==> src/rtl/sha_stream_pkg.sv <==
// Shared types and helpers for the Keccak digest output path.
// Holds the state/lane types, digest-length encoding and word-count helper.
package sha_stream_pkg;

  typedef logic [63:0] lane_t;
  typedef logic [4:0][4:0][63:0] keccak_state_t;

  typedef enum logic [1:0] {
    D224 = 2'd0,
    D256 = 2'd1,
    D384 = 2'd2,
    D512 = 2'd3
  } digest_mode_e;

  typedef enum logic {
    S_IDLE = 1'b0,
    S_SEND = 1'b1
  } stream_state_e;

  localparam int CAPTURE_LANES = 8;
  localparam int CAPTURE_BITS  = 64 * CAPTURE_LANES;
  localparam int CNT_W         = 6;

  // Number of stream words in a digest of the given mode at the given width.
  function automatic logic [6:0] digest_words(input logic [1:0] mode, input int width);
    int bits;
    case (digest_mode_e'(mode))
      D224:    bits = 224;
      D256:    bits = 256;
      D384:    bits = 384;
      default: bits = 512;
    endcase
    return 7'(bits / width);
  endfunction

  // Flattens lanes 0..7 (lane L = 5*y + x) little-endian, lane 0 in the low bits.
  function automatic logic [CAPTURE_BITS-1:0] capture_lanes(input keccak_state_t s);
    logic [CAPTURE_BITS-1:0] r;
    r = '0;
    for (int l = 0; l < CAPTURE_LANES; l++) begin
      r[64*l +: 64] = s[l/5][l%5];
    end
    return r;
  endfunction

endpackage

==> src/rtl/digest_word_sel.sv <==
// Combinational pick of stream word k from the captured 512-bit digest prefix.
// Word k lives in lane k/(64/DATA_WIDTH) at offset DATA_WIDTH*(k mod words-per-lane).
module digest_word_sel
  import sha_stream_pkg::*;
#(
  parameter int DATA_WIDTH = 16
) (
  input  logic [CAPTURE_BITS-1:0] capture,
  input  logic [CNT_W-1:0]        word_idx,
  output logic [DATA_WIDTH-1:0]   word
);

  localparam int WORDS_PER_LANE = 64 / DATA_WIDTH;
  localparam int OFF_W          = $clog2(WORDS_PER_LANE);

  lane_t            lanes [CAPTURE_LANES];
  logic [2:0]       lane_idx;
  logic [OFF_W-1:0] word_off;
  logic [5:0]       bit_off;

  always_comb begin
    for (int l = 0; l < CAPTURE_LANES; l++) begin
      lanes[l] = capture[64*l +: 64];
    end
  end

  always_comb begin
    lane_idx = 3'(word_idx >> OFF_W);
    word_off = word_idx[OFF_W-1:0];
    bit_off  = 6'(DATA_WIDTH) * 6'(word_off);
    word     = lanes[lane_idx][bit_off +: DATA_WIDTH];
  end

endmodule

==> src/rtl/keccak_digest_streamer.sv <==
// Serialises the leading digest bits of a finished Keccak state onto an
// AXI4-Stream master, one DATA_WIDTH word per beat, TLAST on the final word.
module keccak_digest_streamer
  import sha_stream_pkg::*;
#(
  parameter int DATA_WIDTH = 16,
  parameter int ID_WIDTH   = 2,
  parameter int USER_WIDTH = 4
) (
  input  logic                    ACLK,
  input  logic                    ARESET,
  input  keccak_state_t           state_in,
  input  logic                    state_valid,
  output logic                    state_ready,
  input  logic [1:0]              mode,
  input  logic [ID_WIDTH-1:0]     id_in,
  input  logic [USER_WIDTH-1:0]   user_in,
  output logic [DATA_WIDTH-1:0]   TDATA,
  output logic                    TVALID,
  input  logic                    TREADY,
  output logic                    TLAST,
  output logic [DATA_WIDTH/8-1:0] TKEEP,
  output logic [ID_WIDTH-1:0]     TID,
  output logic [USER_WIDTH-1:0]   TUSER,
  output logic                    digest_done,
  output stream_state_e           fsm_state
);

  if (DATA_WIDTH != 8 && DATA_WIDTH != 16 && DATA_WIDTH != 32) begin : g_bad_width
    $error("keccak_digest_streamer: DATA_WIDTH must be 8, 16 or 32");
  end

  // Handshakes: a transfer happens on a rising edge where valid && ready.
  // state_valid/state_ready: a state is captured only in IDLE (state_ready=1).
  // TVALID/TREADY: TVALID is decoded from the FSM alone, and once raised the
  // beat (TDATA/TLAST/TID/TUSER/TKEEP) is held until TREADY accepts it.

  stream_state_e           state_q, state_d;
  logic [CNT_W-1:0]        cnt_q, cnt_d;
  logic [CNT_W-1:0]        last_idx_q, last_idx_d;
  logic [CAPTURE_BITS-1:0] capture_q, capture_d;
  logic [ID_WIDTH-1:0]     tid_q, tid_d;
  logic [USER_WIDTH-1:0]   tuser_q, tuser_d;
  logic                    is_last;
  logic [DATA_WIDTH-1:0]   word;
  logic                    unused_lanes;

  // Only lanes 0..7 carry digest bits; the rest of the state is dropped.
  assign unused_lanes = ^{state_in[4], state_in[3], state_in[2], state_in[1][4:3]};

  always_ff @(posedge ACLK) begin
    if (ARESET) begin
      state_q    <= S_IDLE;
      cnt_q      <= '0;
      last_idx_q <= '0;
      capture_q  <= '0;
      tid_q      <= '0;
      tuser_q    <= '0;
    end else begin
      state_q    <= state_d;
      cnt_q      <= cnt_d;
      last_idx_q <= last_idx_d;
      capture_q  <= capture_d;
      tid_q      <= tid_d;
      tuser_q    <= tuser_d;
    end
  end

  always_comb begin
    state_d     = state_q;
    cnt_d       = cnt_q;
    last_idx_d  = last_idx_q;
    capture_d   = capture_q;
    tid_d       = tid_q;
    tuser_d     = tuser_q;
    state_ready = 1'b0;
    TVALID      = 1'b0;
    TLAST       = 1'b0;
    digest_done = 1'b0;
    is_last     = (cnt_q == last_idx_q);

    case (state_q)
      S_IDLE: begin
        state_ready = 1'b1;
        if (state_valid) begin
          capture_d  = capture_lanes(state_in);
          // Store N-1 so the 6-bit counter covers N=64 without wrapping.
          last_idx_d = CNT_W'(digest_words(mode, DATA_WIDTH) - 7'd1);
          tid_d      = id_in;
          tuser_d    = user_in;
          cnt_d      = '0;
          state_d    = S_SEND;
        end
      end
      S_SEND: begin
        TVALID = 1'b1;
        TLAST  = is_last;
        if (TREADY) begin
          if (is_last) begin
            digest_done = 1'b1;
            cnt_d       = '0;
            state_d     = S_IDLE;
          end else begin
            cnt_d = cnt_q + 1'b1;
          end
        end
      end
      default: state_d = S_IDLE;
    endcase
  end

  digest_word_sel #(
    .DATA_WIDTH (DATA_WIDTH)
  ) u_word_sel (
    .capture  (capture_q),
    .word_idx (cnt_q),
    .word     (word)
  );

  assign TDATA     = word;
  assign TKEEP     = '1;
  assign TID       = tid_q;
  assign TUSER     = tuser_q;
  assign fsm_state = state_q;

endmodule

==> config.mk <==
export PLATFORM = ihp-sg13g2
export DESIGN_NAME = keccak_digest_streamer
export DESIGN_NICKNAME = d
export VERILOG_FILES = /design/src/rtl/sha_stream_pkg.sv /design/src/rtl/digest_word_sel.sv /design/src/rtl/keccak_digest_streamer.sv
export SDC_FILE = /design/constraint.sdc
export NUM_CORES = 1
export LEC_CHECK = 0
export ABC_AREA = 1
export ABC_CLOCK_PERIOD_IN_PS = 2900
export BUFFER_PORTS_ARGS = -buffer_cell sg13g2_buf_2
export CORE_AREA = 24 24 541 544
export DETAILED_ROUTE_END_ITERATION = 10
export DIE_AREA = 0 0 565 568
export GPL_ROUTABILITY_DRIVEN = 0
export PLACE_DENSITY = 0.49
export SYNTH_ARGS = -nofsm -noshare
export SYNTH_HDL_FRONTEND = slang
export SYNTH_SLANG_ARGS = --single-unit
==> constraint.sdc <==
create_clock -name ACLK -period 2.9 [get_ports ACLK]
set_input_delay 0.29 -clock ACLK [delete_from_list [all_inputs] [get_ports ACLK]]
set_output_delay 0.29 -clock ACLK [all_outputs]
set_load 0.02 [all_outputs]
==> impl_metrics.env, run 1 <==
export IMPL_hold_viol_final=0
export IMPL_final_cell_area_mm2=0.0634
export IMPL_pin_count=1641
export IMPL_violations="max-fanout violations"
export IMPL_clock_latency_ns=0.36
export IMPL_synth_warnings=1
export IMPL_wl_mm=191
export IMPL_core_area_mm2=0.266
export IMPL_crit_type="flip-flop to output port"
export IMPL_vias=25800
export IMPL_synthesis_area_mm2=0.0497
export IMPL_antenna_found_initial=34
export IMPL_cts_setup_buffers=0
export IMPL_pwr_share_comb_pct=8.5
export IMPL_cts_tree="built"
export IMPL_nWellTaps=0
export IMPL_post_route_cells_drive_above_1_share_pct=15.0
export IMPL_power_share_clock_pct=37.5
export IMPL_drv_fanout=1
export IMPL_syn_inst=3307
export IMPL_switching_share_pct=19.0
export IMPL_r2r_setup_slack_ns=1.04
export IMPL_grt_pass1_vias=27300
export IMPL_hp_class="input port to flip-flop"
export IMPL_p_int_mw=16.0
export IMPL_setup_viol_count_final=0
export IMPL_grt_ovfl_total=0
export IMPL_synth_seq_area_share_pct=52.2
export IMPL_antenna_left=0
export IMPL_rr_worst_depth=9
export IMPL_grt_max_degree=17
export IMPL_area_growth_pct=27.7
export IMPL_worst_pin_slew_ns=0.527
export IMPL_numCtsBuffers=84
export IMPL_ys_seq_elements=529
export IMPL_critPathCaptureType="output port"
export IMPL_clock_path_buffers=3
export IMPL_drv_cap=0
export IMPL_synthMuxAreaShare_pct=0
export IMPL_synth_simple_area_share_pct=8.21
export IMPL_p_sw_mw=3.76
export IMPL_start_util_pct=18.7
export IMPL_cp_max_fo=8
export IMPL_timing_rr_start="fsm_state$_SDFF_PP0_"
export IMPL_yosys_cell_types_count=26
export IMPL_status="finished with violations"
export IMPL_drt_iter0_markers=1313
export IMPL_startpoint_type="flip-flop"
export IMPL_h_tree_depth=4
export IMPL_arrival_ns=2.40
export IMPL_r2r_end="capture_q[268]$_SDFFE_PP0P_"
export IMPL_rsz0062_at_grt="yes"
export IMPL_synth_comb_area_leader="compound AO/OA/AOI/OAI gates"
export IMPL_peakVddDrop_mv=7.05
export IMPL_grt_usage_pct=7.51
export IMPL_die_h_um=568
export IMPL_place_hpwl_mm=166
export IMPL_die_width_um=565
export IMPL_hold_depth=3
export IMPL_grt_pass1_wl_mm=251
export IMPL_finalCritPeriodShare_pct=92.6
export IMPL_leakage_nw=12900
export IMPL_drv_slew=0
export IMPL_fin_skew_ns=0.0190
export IMPL_p_seq_share_pct=54.1
export IMPL_drcViolationCount=0
export IMPL_slew_headroom_pct=79.0
export IMPL_dr_pass1_iters=5
export IMPL_drt_vias_per_instance=5.51
export IMPL_fmax_mhz=372
export IMPL_clkSlewWorstSetupHoldPaths_ns=0.03
export IMPL_synth_compound_area_share_pct=26.5
export IMPL_synth_xor_area_share_pct=0.146
export IMPL_cts_root_buffer="buf_16"
export IMPL_wire_per_inst_um=40.9
export IMPL_critPathRequiredTime_ns=2.61
export IMPL_place_area_mm2=0.0583
export IMPL_syn_area_per_cell_um2=15.0
export IMPL_portBuffers=550
export IMPL_clock_sinks=529
export IMPL_p_per_area_mw_per_mm2=312
export IMPL_hold_end="capture_q[249]$_SDFFE_PP0P_"
export IMPL_fin_nets=6275
export IMPL_cp_startpoint="cnt_q[4]$_SDFFE_PP0P_"
export IMPL_rows=136
export IMPL_final_min_clock_period_ns=2.69
export IMPL_min_delay_start="state_in[249]"
export IMPL_die_area_mm2=0.321
export IMPL_fin_tns_setup_ns=0
how the worst max path moves through the flow:
| stage | slack [ns] | cells after the start | endpoint |
|---|---|---|---|
| final | 0.21 | 11 | TDATA[13] |
| after CTS | -0.02 | 12 | TDATA[10] |
| after floorplan | 1.58 | 11 | TDATA[5] |
| after global placement | 0.39 | 12 | TDATA[10] |
| after global routing | -0.01 | 11 | TDATA[11] |
| after detailed placement | 0.38 | 12 | TDATA[10] |
cell families after synthesis:
family | Yosys count
AO/OA/AOI/OAI | 1448
XOR/XNOR | 5
buffers and inverters | 825
flip-flops | 529
other | 1
AND/OR/NAND/NOR | 499
final cells by class:
cell class	count	area [um2]
Antenna cell	2	10.9
Clock buffer	97	4400
Clock inverter	3	23.6
Fill cell	18700	202000
Inverter	535	2940
Multi-Input combinational cell	1952	17300
Sequential cell	529	25900
Tie cell	531	3850
Timing Repair Buffer	1030	8970
power groups by stage:
stage / registers [mW] / logic [mW] / clock network [mW]
after floorplan: 10.7 / 0.875 / 0
after global placement: 10.8 / 1.62 / 0
after detailed placement: 10.8 / 1.63 / 0
after CTS: 10.7 / 1.67 / 7.43
after global routing: 10.7 / 1.88 / 7.71
final: 10.7 / 1.67 / 7.40
cells in the final DEF, fill, tap and decap left out, types with 2 or more instances in the layout:
cell / netlist / routed
a21oi_1: 733 / 733
o21ai_1: 712 / 712
buf_2: 191 / 575
tiehi: 1 / 531
inv_1: 529 / 529
dfrbpq_1: 529 / 526
buf_1: 20 / 408
nand2_1: 199 / 197
nand3_1: 178 / 178
buf_16: 6 / 97
nor2_1: 61 / 60
nor2b_1: 42 / 42
dlygate4sd3_1: 0 / 38
nor3_1: 10 / 10
nand2_2: 3 / 5
inv_2: 3 / 5
buf_8: 34 / 5
nor2_2: 3 / 4
buf_4: 39 / 4
inv_4: 3 / 3
xnor2_1: 3 / 3
dfrbpq_2: 0 / 3
antennanp: 0 / 2
a22oi_1: 2 / 2
xor2_1: 2 / 2
what timing repair did:
item / 4_1_cts / 5_1_grt
pin swaps: 2 / 5
hold buffers: 37 / 1
gates resized for setup: 1 / 14
cloned: 0 / 0
setup endpoints to repair: 5 / 11
endpoints found under the hold margin: 39 / 1
worst max-delay path, cell delays in order (launching register included):
cell,delay (ns)
dfrbpq_2,0.28
buf_1,0.23
buf_1,0.21
buf_1,0.21
nand2_1,0.09
nand3_1,0.13
nand3_1,0.32
nand2_1,0.13
nor2b_1,0.06
nor2_1,0.07
nand2_1,0.16
buf_2,0.15
synthesized netlist by cell type (all sizes together):
| cell | n | area share, % |
|---|---|---|
| xor2 | 2 | 0.058 |
| inv | 535 | 5.9 |
| a22oi | 2 | 0.044 |
| nand2b | 1 | 0.018 |
| nor2b | 42 | 0.77 |
| nor3 | 11 | 0.22 |
| xnor2 | 3 | 0.088 |
| a21oi | 733 | 13 |
| tiehi | 1 | 0.015 |
| o21ai | 712 | 13 |
| buf | 290 | 7.1 |
| nor4 | 1 | 0.022 |
| nor2 | 64 | 0.96 |
| nand2 | 202 | 3.0 |
| a21o | 1 | 0.026 |
| nand3 | 178 | 3.3 |
| dfrbpq | 529 | 52 |
metrics by stage:
step	instances	util (%)	setup WS (ns)	hold slack (ns)	total power, mW
after floorplan	3837	-	1.58	0.265	11.6
after CTS	4676	23.8	-0.0196	0.000823	19.8
after global routing	4678	23.9	-0.0141	0.00822	20.3
after detailed placement	4539	21.9	0.381	0.279	12.4
after global placement	4539	21.9	0.391	0.278	12.4
final	4679	23.9	0.215	0.131	19.8
layer usage:
layer	global-route usage (%)	share of wire (%)	wire length, um
Metal4	0.103	1.6	3100
Metal2	14.6	43	81700
Metal3	15.1	55	106000
Metal5	0.0126	0.26	497
registers in the layout (all words and copies together), names as in the netlist:
| signal | cells |
|---|---|
| TID | 2 |
| TUSER | 4 |
| capture_q | 512 |
| cnt_q | 6 |
| fsm_state | 1 |
| last_idx_q | 4 |
Power figures use the tool's default switching activity.
==> inputs of run 2 (changes only) <==
--- a/config.mk
+++ b/config.mk
@@ -8,11 +8,12 @@
 export ABC_AREA = 1
 export ABC_CLOCK_PERIOD_IN_PS = 2900
 export BUFFER_PORTS_ARGS = -buffer_cell sg13g2_buf_2
-export CORE_AREA = 24 24 541 544
+export CORE_AREA = 24 24 539 542
 export DETAILED_ROUTE_END_ITERATION = 10
-export DIE_AREA = 0 0 565 568
+export DIE_AREA = 0 0 563 566
 export GPL_ROUTABILITY_DRIVEN = 0
-export PLACE_DENSITY = 0.49
+export PLACE_DENSITY = 0.5
 export SYNTH_ARGS = -nofsm -noshare
 export SYNTH_HDL_FRONTEND = slang
+export SYNTH_HIERARCHICAL = 1
 export SYNTH_SLANG_ARGS = --single-unit
==> impl_metrics.env, run 2 <==
export IMPL_cp_common_cell="nand2_1"
export IMPL_dr_pass1_iters=5
export IMPL_syn_inst=3630
export IMPL_fin_tns_setup_ns=0
export IMPL_critPathCaptureType="output port"
export IMPL_pin_count=1641
export IMPL_clock_sinks=529
export IMPL_die_h_um=566
export IMPL_synth_area_leaders="dfrbpq_1, a21oi_1, o21ai_1"
export IMPL_startpoint_type="flip-flop"
export IMPL_path_cells="buf_4 -> buf_2 -> buf_1 -> nand2_1 -> nand3_1 -> nand3_1 -> nand3_1 -> nand2_1 -> nand2_1 -> nand2_1 -> buf_2"
export IMPL_synth_comb_area_leader="compound AO/OA/AOI/OAI gates"
export IMPL_wl_mm=190
export IMPL_grt_usage_pct=7.51
export IMPL_synth_xor_area_share_pct=0.0817
export IMPL_leakage_nw=12600
export IMPL_ys_seq_elements=529
export IMPL_most_common_layout_cells="inv_1, buf_2, a21oi_1"
export IMPL_synth_compound_area_share_pct=18.4
export IMPL_drv_fanout=1
export IMPL_place_hpwl_mm=161
export IMPL_top_register="capture_q"
export IMPL_rsz0062_at_grt="no"
export IMPL_cts_root_buffer="buf_16"
export IMPL_largest_reg_flops=512
export IMPL_synth_area_leader_cell="dfrbpq_1"
export IMPL_hold_worst_slack_ns=0.133
export IMPL_path_buf_inv=4
export IMPL_core_area_mm2=0.265
export IMPL_place_area_mm2=0.0609
export IMPL_grt_ovfl_total=0
export IMPL_switching_share_pct=19.2
export IMPL_p_sw_mw=3.84
export IMPL_cp_max_fo=8
export IMPL_nWellTaps=0
export IMPL_die_area_mm2=0.319
export IMPL_crit_type="flip-flop to output port"
export IMPL_power_share_clock_pct=37.4
export IMPL_drt_iter0_markers=1432
export IMPL_grt_max_degree=17
export IMPL_p_seq_share_pct=53.8
export IMPL_wire_per_inst_um=37.4
export IMPL_final_common_cell="inv_1"
export IMPL_h_tree_depth=4
export IMPL_slowest_delay_ns=0.30
export IMPL_cts_tree="built"
export IMPL_fin_skew_ns=0.0198
export IMPL_peakVddDrop_mv=5.88
export IMPL_vias=27200
export IMPL_synthesis_area_mm2=0.0533
export IMPL_fin_nets=6666
export IMPL_slowest_stage="nand3_1"
export IMPL_yosys_cell_types_count=28
export IMPL_ff_latch_area_mm2=0.0259
export IMPL_path_delay_family="simple AND/OR/NAND/NOR gates"
export IMPL_drv_cap=0
export IMPL_status="finished with violations"
export IMPL_portBuffers=550
export IMPL_start_util_pct=20.2
export IMPL_grt_pass1_wl_mm=254
export IMPL_setup_viol_count_final=0
export IMPL_p_int_mw=16.1
export IMPL_drv_slew=0
export IMPL_area_growth_pct=25.5
export IMPL_r2r_setup_slack_ns=1.12
export IMPL_drt_vias_per_instance=5.36
export IMPL_synth_ff_type="dfrbpq_1"
export IMPL_grt_pass1_vias=28900
export IMPL_clock_latency_ns=0.37
export IMPL_violations="max-fanout violations"
export IMPL_final_min_clock_period_ns=2.56
export IMPL_top_regs="capture_q x512, cnt_q x6"
export IMPL_syn_area_per_cell_um2=14.7
export IMPL_drcViolationCount=0
export IMPL_hp_class="input port to flip-flop"
export IMPL_num_fill_cells=18500
export IMPL_antenna_found_initial=14
export IMPL_finalCritPeriodShare_pct=88.4
export IMPL_slew_headroom_pct=81.7
export IMPL_yosysMostFrequentCell="inv_1"
export IMPL_antenna_left=0
export IMPL_synth_warnings=4
export IMPL_rows=136
export IMPL_ys_top_cells_by_count="inv_1, a21oi_1, dfrbpq_1"
export IMPL_synthMuxAreaShare_pct=0
export IMPL_fmax_mhz=390
export IMPL_synth_seq_area_share_pct=48.6
export IMPL_multi_input_area_mm2=0.0193
export IMPL_worst_pin_slew_ns=0.459
export IMPL_arrival_ns=2.27
export IMPL_clock_path_buffers=3
export IMPL_cts_setup_buffers=0
export IMPL_post_route_cells_drive_above_1_share_pct=15.4
export IMPL_synth_top_area_share_pct=48.6
export IMPL_die_width_um=563
export IMPL_final_cell_area_mm2=0.0669
export IMPL_pwr_share_comb_pct=8.8
export IMPL_p_per_area_mw_per_mm2=299
export IMPL_clkSlewWorstSetupHoldPaths_ns=0.03
export IMPL_hold_viol_final=0
export IMPL_numCtsBuffers=84
export IMPL_critPathRequiredTime_ns=2.61
export IMPL_synth_simple_area_share_pct=17.7
run 2: repair_timing:
item / in CTS / in global routing
hold buffers: 81 / 11
endpoints found under the setup margin: 15 / 13
gates resized for setup: 2 / 10
pin swaps: 2 / 4
endpoints found under the hold margin: 84 / 11
run 2: through the flow:
step | setup slack, ns | power (mW) | util (%) | std cells
floorplan | 1.64 | 11.7 | - | 4160
global placement | 0.481 | 12.5 | 23.0 | 4876
detailed placement | 0.466 | 12.5 | 23.0 | 4876
CTS | 0.0213 | 20.1 | 25.2 | 5056
global route | 0.00348 | 20.6 | 25.3 | 5067
finish | 0.336 | 20.0 | 25.3 | 5070
run 2: final timing paths:
| path | startpoint | endpoint | cells past startpoint |
|---|---|---|---|
| hold / removal | state_in[465] | capture_q[465]$_SDFFE_PP0P_ | 3 |
| hold reg to reg | capture_q[63]$_SDFFE_PP0P_ | capture_q[63]$_SDFFE_PP0P_ | 2 |
| setup reg to reg | fsm_state$_SDFF_PP0_ | capture_q[205]$_SDFFE_PP0P_ | 10 |
| setup / recovery | cnt_q[4]$_SDFFE_PP0P_ | TDATA[5] | 11 |
run 2: metal layers:
layer   track usage (%)  vias up  wire, um
Metal1                -    14400         -
Metal5                0        -       213
Metal2             15.2    12300     83600
Metal3             14.7      432    102000
Metal4           0.0207       30      3520
run 2: cell type report:
cell class | instances | area share [%]
tie cells | 531 | 5.76
diodes | 3 | 0.0244
clock inverters | 1 | 0.00813
inverters | 619 | 5.11
clock buffers | 98 | 6.64
flip-flops and latches | 529 | 38.7
multi-input cells | 2190 | 28.8
repair buffers | 1099 | 15.0
run 2: logic make-up (layout without fill, tap and decap cells):
logic type	Yosys count	in the layout
other cells	1	534
flops	529	529
buf+inv	910	1817
xor+xnor	3	3
compound gates	1078	1078
simple gates	1109	1109
run 2: tightest hold or removal path: cells and delay by family:
family	cells	cell delay [ns]
compound gates	2	0.12
buf+inv	1	0.06
run 2: power groups by stage:
stage               Sequential (mW)  Combinational (mW)  Clock (mW)
floorplan                      10.8               0.979           0
global placement               10.8                1.66           0
detailed placement             10.8                1.68           0
CTS                            10.8                1.76        7.56
global route                   10.8                1.99        7.85
finish                         10.8                1.76        7.49
